**config.mk**
```make
export PLATFORM = ihp-sg13g2
export DESIGN_NAME = mmio_uart_tx_flat
export DESIGN_NICKNAME = d
export VERILOG_FILES = /design/src/rtl/mmio_uart_tx_if.sv /design/src/rtl/mmio_uart_tx.sv /design/src/flat_wrapper.sv
export SDC_FILE = /design/constraint.sdc
export NUM_CORES = 1
export LEC_CHECK = 0
export BUFFER_PORTS_ARGS = -buffer_cell sg13g2_buf_4
export CORE_MARGIN = 22
export CORE_UTILIZATION = 50
export DETAILED_ROUTE_END_ITERATION = 10
export GPL_TIMING_DRIVEN = 0
export PLACE_DENSITY = 0.83
export SYNTH_ARGS = -nofsm -noshare
export SYNTH_HDL_FRONTEND = slang
export SYNTH_SLANG_ARGS = --single-unit
```
**constraint.sdc**
```tcl
create_clock -name clk -period 3.1 [get_ports clk]
set_clock_uncertainty 0.1 [all_clocks]
set_input_delay 0.155 -clock clk [delete_from_list [all_inputs] [get_ports clk]]
set_output_delay 0.155 -clock clk [all_outputs]
set_load 0.01 [all_outputs]
```
**src/rtl/mmio_uart_tx_if.sv**
```systemverilog
// Memory-mapped bus between the core's data-memory port and the UART transmitter.
interface mmio_uart_tx_if;
   logic [31:0] addr;
   logic        we;
   logic [31:0] wd;
   logic [31:0] rd;
   logic        sel;

   modport master (output addr, we, wd, input rd, sel);
   modport slave  (input addr, we, wd, output rd, sel);
endinterface

```
**src/rtl/mmio_uart_tx.sv**
```systemverilog
// MMIO UART transmitter: TXDATA/STATUS registers, TX queue and 8N1 serialiser.
// Define UART_TX_FIFO_EN for a 4-entry queue; otherwise a single holding register.
module mmio_uart_tx #(
   parameter logic [31:0] BASE_ADDR    = 32'h1000_0000,
   parameter int          CLKS_PER_BIT = 868
) (
   input  logic            clk,
   input  logic            rst_n,
   mmio_uart_tx_if.slave   bus,
   output logic            tx
);

   localparam int              CNT_W    = $clog2(CLKS_PER_BIT);
   localparam logic [CNT_W-1:0] CNT_LAST = CNT_W'(CLKS_PER_BIT - 1);

   typedef enum logic [1:0] {IDLE, START, DATA, STOP} state_t;

   state_t           state, state_n;
   logic [CNT_W-1:0] bit_cnt, bit_cnt_n;
   logic [2:0]       bit_idx, bit_idx_n;
   logic [7:0]       shreg, shreg_n;
   logic             tx_n;
   logic             pop, push, full, empty, ovf;
   logic [7:0]       head;
   logic [1:0]       offset;
   logic             wr_txdata, wr_status, busy, bit_last;
   logic             unused_bits;

   assign offset      = bus.addr[3:2];
   assign bus.sel     = (bus.addr[31:4] == BASE_ADDR[31:4]);
   assign wr_txdata   = bus.sel && bus.we && (offset == 2'd0);
   assign wr_status   = bus.sel && bus.we && (offset == 2'd1);
   assign push        = wr_txdata && !full;
   assign busy        = (state != IDLE);
   assign bit_last    = (bit_cnt == CNT_LAST);
   assign unused_bits = ^{bus.addr[1:0], bus.wd[31:8]};

   always_comb begin
      bus.rd = 32'd0;
      if (bus.sel && offset == 2'd1)
         bus.rd = {28'd0, ovf, empty, full, busy};
   end

`ifdef UART_TX_FIFO_EN
   logic [7:0] mem [4];
   logic [1:0] wr_ptr, rd_ptr;
   logic [2:0] count;

   assign full  = (count == 3'd4);
   assign empty = (count == 3'd0);
   assign head  = mem[rd_ptr];

   always_ff @(posedge clk) begin
      if (push) mem[wr_ptr] <= bus.wd[7:0];
   end

   always_ff @(posedge clk or negedge rst_n) begin
      if (!rst_n) begin
         wr_ptr <= 2'd0;
         rd_ptr <= 2'd0;
         count  <= 3'd0;
      end else begin
         if (push) wr_ptr <= wr_ptr + 2'd1;
         if (pop)  rd_ptr <= rd_ptr + 2'd1;
         case ({push, pop})
            2'b10:   count <= count + 3'd1;
            2'b01:   count <= count - 3'd1;
            default: count <= count;
         endcase
      end
   end
`else
   logic [7:0] hold;
   logic       occ;

   assign full  = occ;
   assign empty = !occ;
   assign head  = hold;

   // The holding register can never be pushed and popped on the same edge.
   always_ff @(posedge clk or negedge rst_n) begin
      if (!rst_n) begin
         hold <= 8'd0;
         occ  <= 1'b0;
      end else if (push) begin
         hold <= bus.wd[7:0];
         occ  <= 1'b1;
      end else if (pop) begin
         occ  <= 1'b0;
      end
   end
`endif

   // A dropped write re-arms overflow even if software clears it on the same edge.
   always_ff @(posedge clk or negedge rst_n) begin
      if (!rst_n)                         ovf <= 1'b0;
      else if (wr_txdata && full)         ovf <= 1'b1;
      else if (wr_status && bus.wd[3])    ovf <= 1'b0;
   end

   always_ff @(posedge clk or negedge rst_n) begin
      if (!rst_n) begin
         state   <= IDLE;
         bit_cnt <= '0;
         bit_idx <= 3'd0;
         shreg   <= 8'd0;
         tx      <= 1'b1;
      end else begin
         state   <= state_n;
         bit_cnt <= bit_cnt_n;
         bit_idx <= bit_idx_n;
         shreg   <= shreg_n;
         tx      <= tx_n;
      end
   end

   always_comb begin
      state_n   = state;
      bit_cnt_n = bit_cnt;
      bit_idx_n = bit_idx;
      shreg_n   = shreg;
      tx_n      = tx;
      pop       = 1'b0;
      case (state)
         IDLE: begin
            if (!empty) begin
               pop       = 1'b1;
               shreg_n   = head;
               bit_cnt_n = '0;
               state_n   = START;
               tx_n      = 1'b0;
            end
         end
         START: begin
            if (bit_last) begin
               bit_cnt_n = '0;
               state_n   = DATA;
               tx_n      = shreg[0];
            end else begin
               bit_cnt_n = bit_cnt + 1'b1;
            end
         end
         DATA: begin
            if (bit_last) begin
               bit_cnt_n = '0;
               bit_idx_n = bit_idx + 3'd1;
               if (bit_idx == 3'd7) begin
                  state_n = STOP;
                  tx_n    = 1'b1;
               end else begin
                  shreg_n = {1'b0, shreg[7:1]};
                  tx_n    = shreg[1];
               end
            end else begin
               bit_cnt_n = bit_cnt + 1'b1;
            end
         end
         STOP: begin
            if (bit_last) begin
               bit_cnt_n = '0;
               if (!empty) begin
                  pop     = 1'b1;
                  shreg_n = head;
                  state_n = START;
                  tx_n    = 1'b0;
               end else begin
                  state_n = IDLE;
                  tx_n    = 1'b1;
               end
            end else begin
               bit_cnt_n = bit_cnt + 1'b1;
            end
         end
         default: state_n = IDLE;
      endcase
   end

endmodule

```
**src/flat_wrapper.sv**
```systemverilog
// flat-port wrapper written by rule: the top's interface ports become plain ports
module mmio_uart_tx_flat 
#(
   parameter logic [31:0] BASE_ADDR    = 32'h1000_0000,
   parameter int          CLKS_PER_BIT = 868
)
  (clk, rst_n, tx, bus_addr, bus_we, bus_wd, bus_rd, bus_sel);
  mmio_uart_tx_if bus_i ();
  input  logic clk;
  input  logic rst_n;
  output logic tx;
  input wire logic [$bits(bus_i.addr)-1:0] bus_addr;
  input wire logic [$bits(bus_i.we)-1:0] bus_we;
  input wire logic [$bits(bus_i.wd)-1:0] bus_wd;
  output wire logic [$bits(bus_i.rd)-1:0] bus_rd;
  output wire logic [$bits(bus_i.sel)-1:0] bus_sel;
  assign bus_i.addr = bus_addr;
  assign bus_i.we = bus_we;
  assign bus_i.wd = bus_wd;
  assign bus_rd = bus_i.rd;
  assign bus_sel = bus_i.sel;
  mmio_uart_tx #(.BASE_ADDR(BASE_ADDR), .CLKS_PER_BIT(CLKS_PER_BIT)) u_core (.clk(clk), .rst_n(rst_n), .bus(bus_i), .tx(tx));
endmodule
```
==> results.py, run 1 <==
metrics = {
    "timing": {
        "tightest_slew_ps": 324,
        "setup_viol": 0,
        "drv_fanout": 0,
        "slew_headroom_pct": 87.1,
        "fmax_ghz": 0.648,
        "final-max-slew-violation-count": 0,
        "final.setup.worst_slack_ps": 1560,
        "tns_ps": 0,
        "rsz0062_at_grt": "false",
        "finalHoldViolations": 0,
        "holdWs_ps": 18.9,
        "min_period_ps": 1540,
        "period_share_pct": 49.8,
    },
    "power": {
        "powerDensity_mw_per_mm2": 170,
        "p_seq_share_pct": 68.5,
        "p_leak_nw": 188,
        "p_sw_mw": 0.128,
        "p_clk_share_pct": 25.0,
        "pwr-share-comb_pct": 6.5,
        "p_int_mw": 0.735,
        "ir_drop_mv": 1.45,
        "swShare_pct": 14.9,
    },
    "route": {
        "ant_nets": 0,
        "routed-wl-metal3_mm": 3.53,
        "wl_metal4_um": 211,
        "wl_metal2_mm": 5.22,
        "vias": 2074,
        "viasPerCell": 5.64,
        "totalWireLength_mm": 8.96,
        "wl_per_cell_um": 24.4,
        "drcViolationCount": 0,
        "drtPass1Iterations": 4,
        "drt_iter0_markers": 119,
    },
    "run": {
        "max_cap_viol_count": 0,
    },
    "final_layout": {
        "finish.instance_area_mm2": 0.00509,
        "area_growth_pct": 29.7,
        "diodes": 0,
        "drive_above_1_share_pct": 16.8,
        "nFillCells": 406,
        "fin_nets": 431,
        "fin_util_pct": 66.3,
    },
    "floorplanning": {
        "fp.dieW_um": 133,
        "die_area_mm2": 0.0176,
        "tap_cells": 0,
        "die_h_um": 133,
        "rows": 23,
        "core_mm2": 0.00768,
        "initial_core_util_pct": 51.1,
        "ios": 101,
    },
    "setup_path": {
        "crit_slowest_cell": "nor2_1",
        "critical_path_class": "flop to flop",
        "worstPathArrival_ps": 1540,
        "critical_path.max_stage_delay_ps": 290,
        "critPathCaptureType": "flop",
        "path_cells": "buf_1, nor2_1, buf_1, buf_1, a21oi_1, a22oi_1, nand3_1",
        "crit_fanout": 8,
        "critPathLaunchType": "flop",
        "worstReg2RegEnd": "u_core.shreg[4]",
        "ff2ff_path_depth": 7,
        "path_depth": 7,
        "crit_family": "buffers and inverters",
        "cp_num_buf_inv": 3,
        "reg2reg_slack_ps": 1560,
        "required_ps": 3100,
        "worstReg2RegStart": "u_core.state[1]",
        "path_common_cell": "buf_1",
    },
    "clock_network": {
        "tritoncts": "done",
        "clk_latency_ps": 230,
        "clk_pin_slew_ps": 40,
        "clkSinkCount": 34,
        "h-tree-depth": 3,
        "cts_buffers": 9,
        "cts_resized": 0,
        "clk_path_buf_depth": 2,
        "clock-root-buffer": "buf_4",
    },
    "placed_design": {
        "placed_cell_area_mm2": 0.00491,
        "routabilityCongestion": 0.531,
        "pre_cts_slack_ps": 1420,
        "dp_hpwl_mm": 7.36,
        "port_buffers": 46,
    },
    "logic_synthesis": {
        "ys_warn_count": 1,
        "avgSynthCellArea_um2": 15.0,
        "syn_inst": 262,
        "syn_area_mm2": 0.00392,
        "yosys.cell_types.count": 26,
        "ys_ff_latch": 34,
        "seq_area_frac_synth_pct": 42.4,
    },
    "min_path": {
        "hold_path_end": "u_core.head[0]",
        "hold_start": "bus_wd[0]",
        "hp-class": "input port to flop",
        "hold_depth": 2,
    },
    "global_route": {
        "grt_pass1_vias": 2030,
        "grt_max_degree": 9,
        "overflow": 0,
        "antenna_found_initial": 0,
        "grt_pass1_wl_mm": 13.6,
        "grt.total_usage_pct": 6.94,
    },
    "outcome": {
        "run_status": "complete, no violations",
    },
}
per-layer routing:
metal   vias up  GRT usage (%)  part of all wire (%)
Metal5        -              0                     0
Metal4        0              0                   2.4
Metal3       41           9.78                    39
Metal2      914           19.1                    58
Metal1     1119              -                     -
layout by cell type (no fill, tap or decap), drive strengths merged:
cell type | Yosys | routed
and2 | 7 | 7
xor2 | 3 | 3
tielo | 1 | 28
nand3 | 17 | 17
nor3 | 5 | 5
nand4 | 18 | 18
nor4 | 12 | 12
nand2b | 4 | 4
buf | 42 | 114
a21o | 5 | 5
or2 | 2 | 2
dlygate4sd3 | 0 | 1
nand2 | 9 | 9
or4 | 4 | 4
a22oi | 9 | 9
nor2 | 12 | 12
nand3b | 1 | 1
o21ai | 25 | 25
and3 | 1 | 1
a21oi | 13 | 13
xnor2 | 2 | 2
inv | 18 | 24
mux2 | 17 | 17
and4 | 1 | 1
dfrbpq | 34 | 34
cells by family after synthesis:
kind of cell	count (synthesis)	synth area share, %
compound gates	52	12.9
xor+xnor	5	1.85
buf+inv	60	10.3
flops	34	42.4
mux	17	7.86
other cells	1	0.185
simple gates	93	24.5
power groups by stage:
stage | Combinational [mW] | Sequential [mW] | Clock, mW
floorplan | 0.0160 | 0.599 | 0
global placement | 0.0500 | 0.599 | 0
detailed placement | 0.0527 | 0.599 | 0
CTS | 0.0527 | 0.592 | 0.220
global route | 0.0609 | 0.591 | 0.235
finish | 0.0560 | 0.592 | 0.216
state kept, by name, summed over array words and instances, names as in the netlist:
signal          count
u_core.bit_cnt     10
u_core.bit_idx      3
u_core.full         1
u_core.head         8
u_core.ovf          1
u_core.shreg        8
u_core.state        2
u_core.tx           1
synth_stat cells, drive strengths merged:
| master | count | share of area (%) |
|---|---|---|
| mux2 | 17 | 7.9 |
| or4 | 4 | 1.5 |
| nand2 | 9 | 1.7 |
| a21o | 5 | 1.6 |
| inv | 18 | 2.5 |
| xor2 | 3 | 1.1 |
| o21ai | 25 | 5.8 |
| or2 | 2 | 0.46 |
| nand3b | 1 | 0.32 |
| nand2b | 4 | 0.92 |
| nor3 | 5 | 1.2 |
| and2 | 7 | 1.6 |
| buf | 42 | 7.8 |
| nand4 | 18 | 5.0 |
| a21oi | 13 | 3.0 |
| and4 | 1 | 0.37 |
| nand3 | 17 | 3.9 |
| nor4 | 12 | 5.0 |
| xnor2 | 2 | 0.74 |
| nor2 | 12 | 2.2 |
| tielo | 1 | 0.18 |
| dfrbpq | 34 | 42 |
| a22oi | 9 | 2.5 |
| and3 | 1 | 0.32 |
worst max-delay path by stage:
stage	start	end	slack [ps]
2_1_floorplan	bus_addr[7]	u_core.head[0]	1710
3_3_place_gp	bus_addr[9]	u_core.head[5]	1400
3_5_place_dp	bus_addr[9]	u_core.head[5]	1420
4_1_cts	bus_addr[9]	bus_rd[1]	1540
5_1_grt	bus_addr[9]	bus_rd[1]	1420
6_report	u_core.state[1]	u_core.shreg[4]	1560
repair_timing:
item,CTS,global route
hold buffers,0,1
endpoints found under the setup margin,0,0
hold endpoints to repair,0,1
setup buffers,0,0
cell type report:
class / instances / area, µm² / area share [%]
plain buffers: 42 / 305 / 5.99
clock buffers: 9 / 131 / 2.57
clock inverters: 6 / 32.7 / 0.641
inverters: 18 / 98.0 / 1.92
multi-input cells: 167 / 1850 / 36.3
flip-flops and latches: 34 / 1670 / 32.7
tie cells: 28 / 203 / 3.99
repair buffers: 64 / 807 / 15.9
per-stage QoR:
stage               cells  total power, mW
floorplan             289            0.615
global placement      335            0.649
detailed placement    352            0.651
CTS                   367            0.865
global route          368            0.887
finish                368            0.864
No activity file was read; power rests on OpenSTA's default activity.
==> run 2, diff against run 1 <==
clock period = 1.5 ns   (was 3.1 ns; I/O delays follow)
==> run 2 against run 1 <==
  * Non-clock buffer count is 9 higher
  * Final area is 3.5% higher
  * Maximum frequency rose by 7.0%
  * Clock power is 110% higher
  * Worst hold slack gained 40 ps
  * Worst setup slack lost 1500 ps
  * Core utilization increased by 2.3 points
  * Register-to-register slack worse by 1500 ps
  * Wire length grew 3.8%
  * Largest power group unchanged
==> results.py, run 2 (synthesis results as in run 1) <==
metrics = {
    "route": {
        "drcViolationCount": 0,
        "wl_per_cell_um": 24.7,
        "wl_metal4_um": 189,
        "routed-wl-metal3_mm": 3.52,
        "drt_iter0_markers": 124,
        "viasPerCell": 5.68,
        "totalWireLength_mm": 9.30,
        "drtPass1Iterations": 4,
        "wl_metal2_mm": 5.55,
        "vias": 2140,
        "ant_nets": 0,
    },
    "global_route": {
        "antenna_found_initial": 0,
        "grt_pass1_vias": 2079,
        "overflow": 0,
        "grt_max_degree": 9,
        "grt.total_usage_pct": 7.28,
        "grt_pass1_wl_mm": 14.2,
    },
    "setup_path": {
        "critical_path_class": "flop to flop",
        "worstPathArrival_ps": 1450,
        "critPathCaptureType": "flop",
        "required_ps": 1500,
        "critPathLaunchType": "flop",
        "crit_fanout": 8,
    },
    "floorplanning": {
        "fp.dieW_um": 133,
        "die_area_mm2": 0.0176,
        "tap_cells": 0,
        "ios": 101,
        "initial_core_util_pct": 51.1,
        "rows": 23,
        "core_mm2": 0.00768,
        "die_h_um": 133,
    },
    "final_layout": {
        "layout_common_cells": "56 x buf_4, 54 x buf_1, 33 x dfrbpq_1",
        "nFillCells": 396,
        "diodes": 0,
        "top_register": "u_core.bit_cnt",
        "final_common_cell": "buf_4",
        "fin_nets": 440,
        "area_growth_pct": 34.3,
        "regArea_mm2": 0.00167,
        "drive_above_1_share_pct": 19.4,
        "final_cells": 377,
        "multi_input_area_mm2": 0.00187,
        "finish.instance_area_mm2": 0.00527,
        "largest_reg_flops": 10,
    },
    "clock_network": {
        "h-tree-depth": 3,
        "clk_pin_slew_ps": 40,
        "clk_path_buf_depth": 2,
        "clock-root-buffer": "buf_4",
        "clkSinkCount": 34,
        "tritoncts": "done",
        "cts_buffers": 9,
        "clk_latency_ps": 220,
    },
    "outcome": {
        "run_status": "complete, no violations",
    },
    "placed_design": {
        "numPlacedInstances": 352,
        "routabilityCongestion": 0.531,
        "port_buffers": 46,
        "dp_hpwl_mm": 7.36,
        "placed_cell_area_mm2": 0.00491,
    },
    "power": {
        "powerDensity_mw_per_mm2": 341,
        "ir_drop_mv": 2.89,
        "p_leak_nw": 181,
    },
    "timing": {
        "period_share_pct": 96.2,
        "tightest_slew_ps": 336,
        "min_period_ps": 1440,
        "setup_viol": 0,
        "rsz0062_at_grt": "false",
        "drv_fanout": 0,
        "slew_headroom_pct": 86.6,
        "holdWs_ps": 59.1,
        "fmax_ghz": 0.693,
        "finalHoldViolations": 0,
        "final-max-slew-violation-count": 0,
    },
    "run": {
        "max_cap_viol_count": 0,
    },
    "min_path": {
        "hp-class": "input port to flop",
    },
}
-- run 2: cell types whose count changed in the layout (fill, tap and decap cells not counted) --
cell | previous run | this run
dlygate4sd3_1 | 1 | 9
buf_1 | 59 | 54
buf_2 | 0 | 5
nor2_1 | 12 | 10
nor2_2 | 0 | 2
buf_4 | 55 | 56
dfrbpq_1 | 34 | 33
dfrbpq_2 | 0 | 1
nand2b_1 | 4 | 3
nand2b_2 | 0 | 1
nor4_1 | 6 | 5
nor4_2 | 6 | 7
-- run 2: worst max-delay path, stage by stage, from the launching register on --
cell and delay (ps):
dfrbpq_1 170, buf_1 130, inv_1 100, nand4_1 180, nor4_2 230, buf_2 220, mux2_1 190
-- run 2: metrics by stage --
| stage | TNS, ps | power [mW] | setup slack (ps) | utilization, % |
|---|---|---|---|---|
| 3_3_place_gp | -924 | 1.34 | -116 | 62.4 |
| 6_report | 0 | 1.80 | 57.5 | 68.6 |
| 3_5_place_dp | -718 | 1.35 | -105 | 64.0 |
| 5_1_grt | 0 | 1.85 | 4.27 | 68.6 |
| 4_1_cts | 0 | 1.80 | 16.0 | 68.1 |
| 2_1_floorplan | 0 | 1.27 | 185 | - |
-- run 2: final timing paths --
| kind | cells after the start | start | slack (ps) | to |
|---|---|---|---|---|
| worst max-delay path | 6 | u_core.full | 60 | u_core.head[4] |
| worst min-delay path | 5 | bus_addr[2] | 60 | u_core.ovf |
| worst max register to register | 6 | u_core.full | 60 | u_core.head[4] |
| worst min register to register | 1 | u_core.bit_idx[2] | 180 | u_core.bit_idx[2] |
| max in group asynchronous | 4 | rst_n | 590 | u_core.bit_cnt[7] |
| min in group asynchronous | 2 | rst_n | 110 | u_core.shreg[0] |
-- run 2: routing by layer --
layer	vias to the layer above	share of wire [%]	GRT usage, %
Metal5	-	0.39	0
Metal4	2	2.0	0
Metal3	51	38	9.98
Metal2	951	60	20.5
Metal1	1136	-	-
-- run 2: timing repair --
action	in CTS	in global routing
endpoints found under the setup margin	3	25
endpoints found under the hold margin	9	0
gates cloned	0	0
setup buffers	0	1
hold buffers	9	0
pin swaps	0	1
resized for setup	2	10
-- run 2: area by class of cell --
type / count / share of cell area [%]
Sequential cell: 34 / 31.6
Clock buffer: 9 / 2.48
Timing Repair Buffer: 73 / 18.2
Clock inverter: 6 / 0.620
Inverter: 18 / 1.86
Multi-Input combinational cell: 167 / 35.5
Tie cell: 28 / 3.86
Buffer: 42 / 5.82
-- run 2: power by group --
| group | total [mW] | switching, mW | internal [mW] |
|---|---|---|---|
| registers | 1.22 | 0.0000000434 | 1.22 |
| logic | 0.131 | 0.0537 | 0.0769 |
| clock network | 0.445 | 0.214 | 0.231 |
==> run 3, diff against run 2 <==
BUFFER_PORTS_ARGS = -buffer_cell sg13g2_buf_1   (was -buffer_cell sg13g2_buf_4)
CORE_ASPECT_RATIO = 1.4   (was not set)
==> run 3 against run 2 <==
  * Sequential share of layout area grew 2.5 points
  * Worst setup slack better by 24 ps
  * Worst hold slack got worse by 32 ps
  * Final cell count is 0.80% lower
  * Die area grew 0.63%
  * Sequential power about the same
  * Maximum frequency up 1.7%
  * Non-clock buffer count is 3 lower
  * Total power shrank 1.5%
  * Global-route usage up 0.21 points
==> results.py, run 3 (synthesis results as in run 1) <==
metrics = {
    "route": {
        "drcViolationCount": 0,
        "drtPass1Iterations": 4,
        "viasPerCell": 5.82,
        "totalWireLength_mm": 9.28,
        "ant_nets": 0,
        "drt_iter0_markers": 165,
        "vias": 2177,
        "wl_per_cell_um": 24.8,
    },
    "timing": {
        "period_share_pct": 94.6,
        "setup_viol": 0,
        "finalHoldViolations": 0,
        "tns_ps": 0,
        "tightest_slew_ps": 321,
        "drv_fanout": 0,
        "fmax_ghz": 0.705,
        "final-max-slew-violation-count": 0,
        "min_period_ps": 1420,
        "final.setup.worst_slack_ps": 81.7,
        "slew_headroom_pct": 87.2,
        "rsz0062_at_grt": "false",
    },
    "clock_network": {
        "tritoncts": "done",
        "cts_buffers": 9,
        "clk_latency_ps": 230,
        "clkSinkCount": 34,
        "clk_path_buf_depth": 2,
        "h-tree-depth": 3,
        "clk_pin_slew_ps": 40,
        "clock-root-buffer": "buf_4",
    },
    "final_layout": {
        "final_cells": 374,
        "fin_util_pct": 64.3,
        "top_register": "u_core.bit_cnt",
        "finish.instance_area_mm2": 0.00488,
        "layout_common_cells": "100 x buf_1, 33 x dfrbpq_1, 28 x tielo",
        "diodes": 0,
        "nFillCells": 391,
        "final_common_cell": "buf_1",
        "largest_reg_flops": 10,
        "fin_nets": 437,
        "drive_above_1_share_pct": 6.15,
        "area_growth_pct": 24.4,
    },
    "setup_path": {
        "ff2ff_path_depth": 7,
        "critical_path_class": "flop to flop",
        "cp_num_buf_inv": 3,
        "worstPathArrival_ps": 1410,
        "crit_start": "u_core.bit_cnt[6]",
        "cp-endpoint": "u_core.shreg[1]",
        "reg2reg_slack_ps": 80,
        "critPathCaptureType": "flop",
        "path_cells": "nand3_1, or4_1, buf_1, buf_1, buf_2, o21ai_1, nand3_1",
        "worstReg2RegEnd": "u_core.shreg[1]",
        "critPathLaunchType": "flop",
        "crit_fanout": 8,
        "critical_path.max_stage_delay_ps": 250,
        "required_ps": 1490,
        "worstReg2RegStart": "u_core.bit_cnt[6]",
        "crit_slowest_cell": "dfrbpq_1",
        "path_depth": 7,
        "crit_family": "simple AND/OR/NAND/NOR gates",
    },
    "global_route": {
        "metal4_usage_pct": 0.0545,
        "use_metal3_pct": 9.16,
        "grt-busiest-layer": "Metal2",
        "grt_pass1_wl_mm": 14.1,
        "grt_max_degree": 9,
        "overflow": 0,
        "antenna_found_initial": 0,
        "grt_pass1_vias": 2019,
        "grt.total_usage_pct": 7.49,
        "gr-usage-metal2_pct": 22.6,
    },
    "placed_design": {
        "placed_cell_area_mm2": 0.00458,
        "port_buffers": 46,
        "dp_hpwl_mm": 7.36,
        "pre_cts_slack_ps": -101,
        "routabilityCongestion": 0.518,
        "numPlacedInstances": 352,
    },
    "floorplanning": {
        "initial_core_util_pct": 51.7,
        "core_mm2": 0.00759,
        "tap_cells": 0,
        "fp.dieW_um": 119,
        "rows": 27,
        "die_h_um": 149,
        "ios": 101,
        "die_area_mm2": 0.0177,
    },
    "power": {
        "powerDensity_mw_per_mm2": 363,
        "p_seq_share_pct": 69.0,
        "swShare_pct": 15.5,
        "p_int_mw": 1.50,
        "p_sw_mw": 0.274,
        "ir_drop_mv": 4.69,
        "p_clk_share_pct": 25.6,
        "pwr-share-comb_pct": 5.3,
        "p_leak_nw": 195,
    },
    "run": {
        "max_cap_viol_count": 0,
    },
    "outcome": {
        "run_status": "complete, no violations",
    },
    "min_path": {
        "hp-class": "input port to flop",
    },
}
## run 3: cell types whose count changed in the layout (fill, tap and decap cells not counted), sizes merged
cell	delta
dlygate4sd3	-1
buf	-2
## run 3: worst min-delay path, cell delays in order
cell     delay [ps]
buf_1            70
nand4_1          60
nor4_1           40
a21o_1           80
## run 3: area by class of cell
class / count / area (µm²) / area share (%)
timing repair buffer: 71 / 595 / 12.2
inverter: 18 / 98.0 / 2.01
multi-input combinational: 167 / 1860 / 38.1
clock buffer: 9 / 131 / 2.68
tie: 28 / 203 / 4.16
sequential: 34 / 1670 / 34.2
clock inverter: 6 / 32.7 / 0.669
buffer: 41 / 298 / 6.09
## run 3: timing repair
item / in CTS / in global routing
setup buffers: 0 / 0
endpoints found under the hold margin: 8 / 0
hold buffers: 8 / 0
endpoints found under the setup margin: 5 / 18
resized for setup: 3 / 4
## run 3: worst min path at each step
stage                          from           endpoint  cells past startpoint
after CTS                    bus_we         u_core.ovf                      4
after floorplan               rst_n  u_core.bit_cnt[0]                      0
after global routing         bus_we         u_core.ovf                      4
final                        bus_we         u_core.ovf                      4
after detailed placement  bus_wd[5]     u_core.head[5]                      2
after global placement    bus_wd[5]     u_core.head[5]                      2
## run 3: routing by layer
layer	routed length (µm)	share of wire, %
Metal4	592	6.4
Metal3	3220	35
Metal2	5470	59
Metal5	0	0
## run 3: through the flow
| step | hold WS (ps) | power [mW] |
|---|---|---|
| floorplan | 72.0 | 1.27 |
| global placement | 163 | 1.31 |
| detailed placement | 168 | 1.31 |
| CTS | 3.05 | 1.78 |
| global route | 16.8 | 1.83 |
| finish | 27.4 | 1.77 |
## run 3: power by group through the flow
stage                     registers, mW  clock network [mW]  logic, mW
after floorplan                    1.24                   0     0.0329
after global placement             1.24                   0     0.0698
after detailed placement           1.24                   0     0.0758
after CTS                          1.22               0.467     0.0886
after global routing               1.22               0.503      0.106
final                              1.22               0.454     0.0942
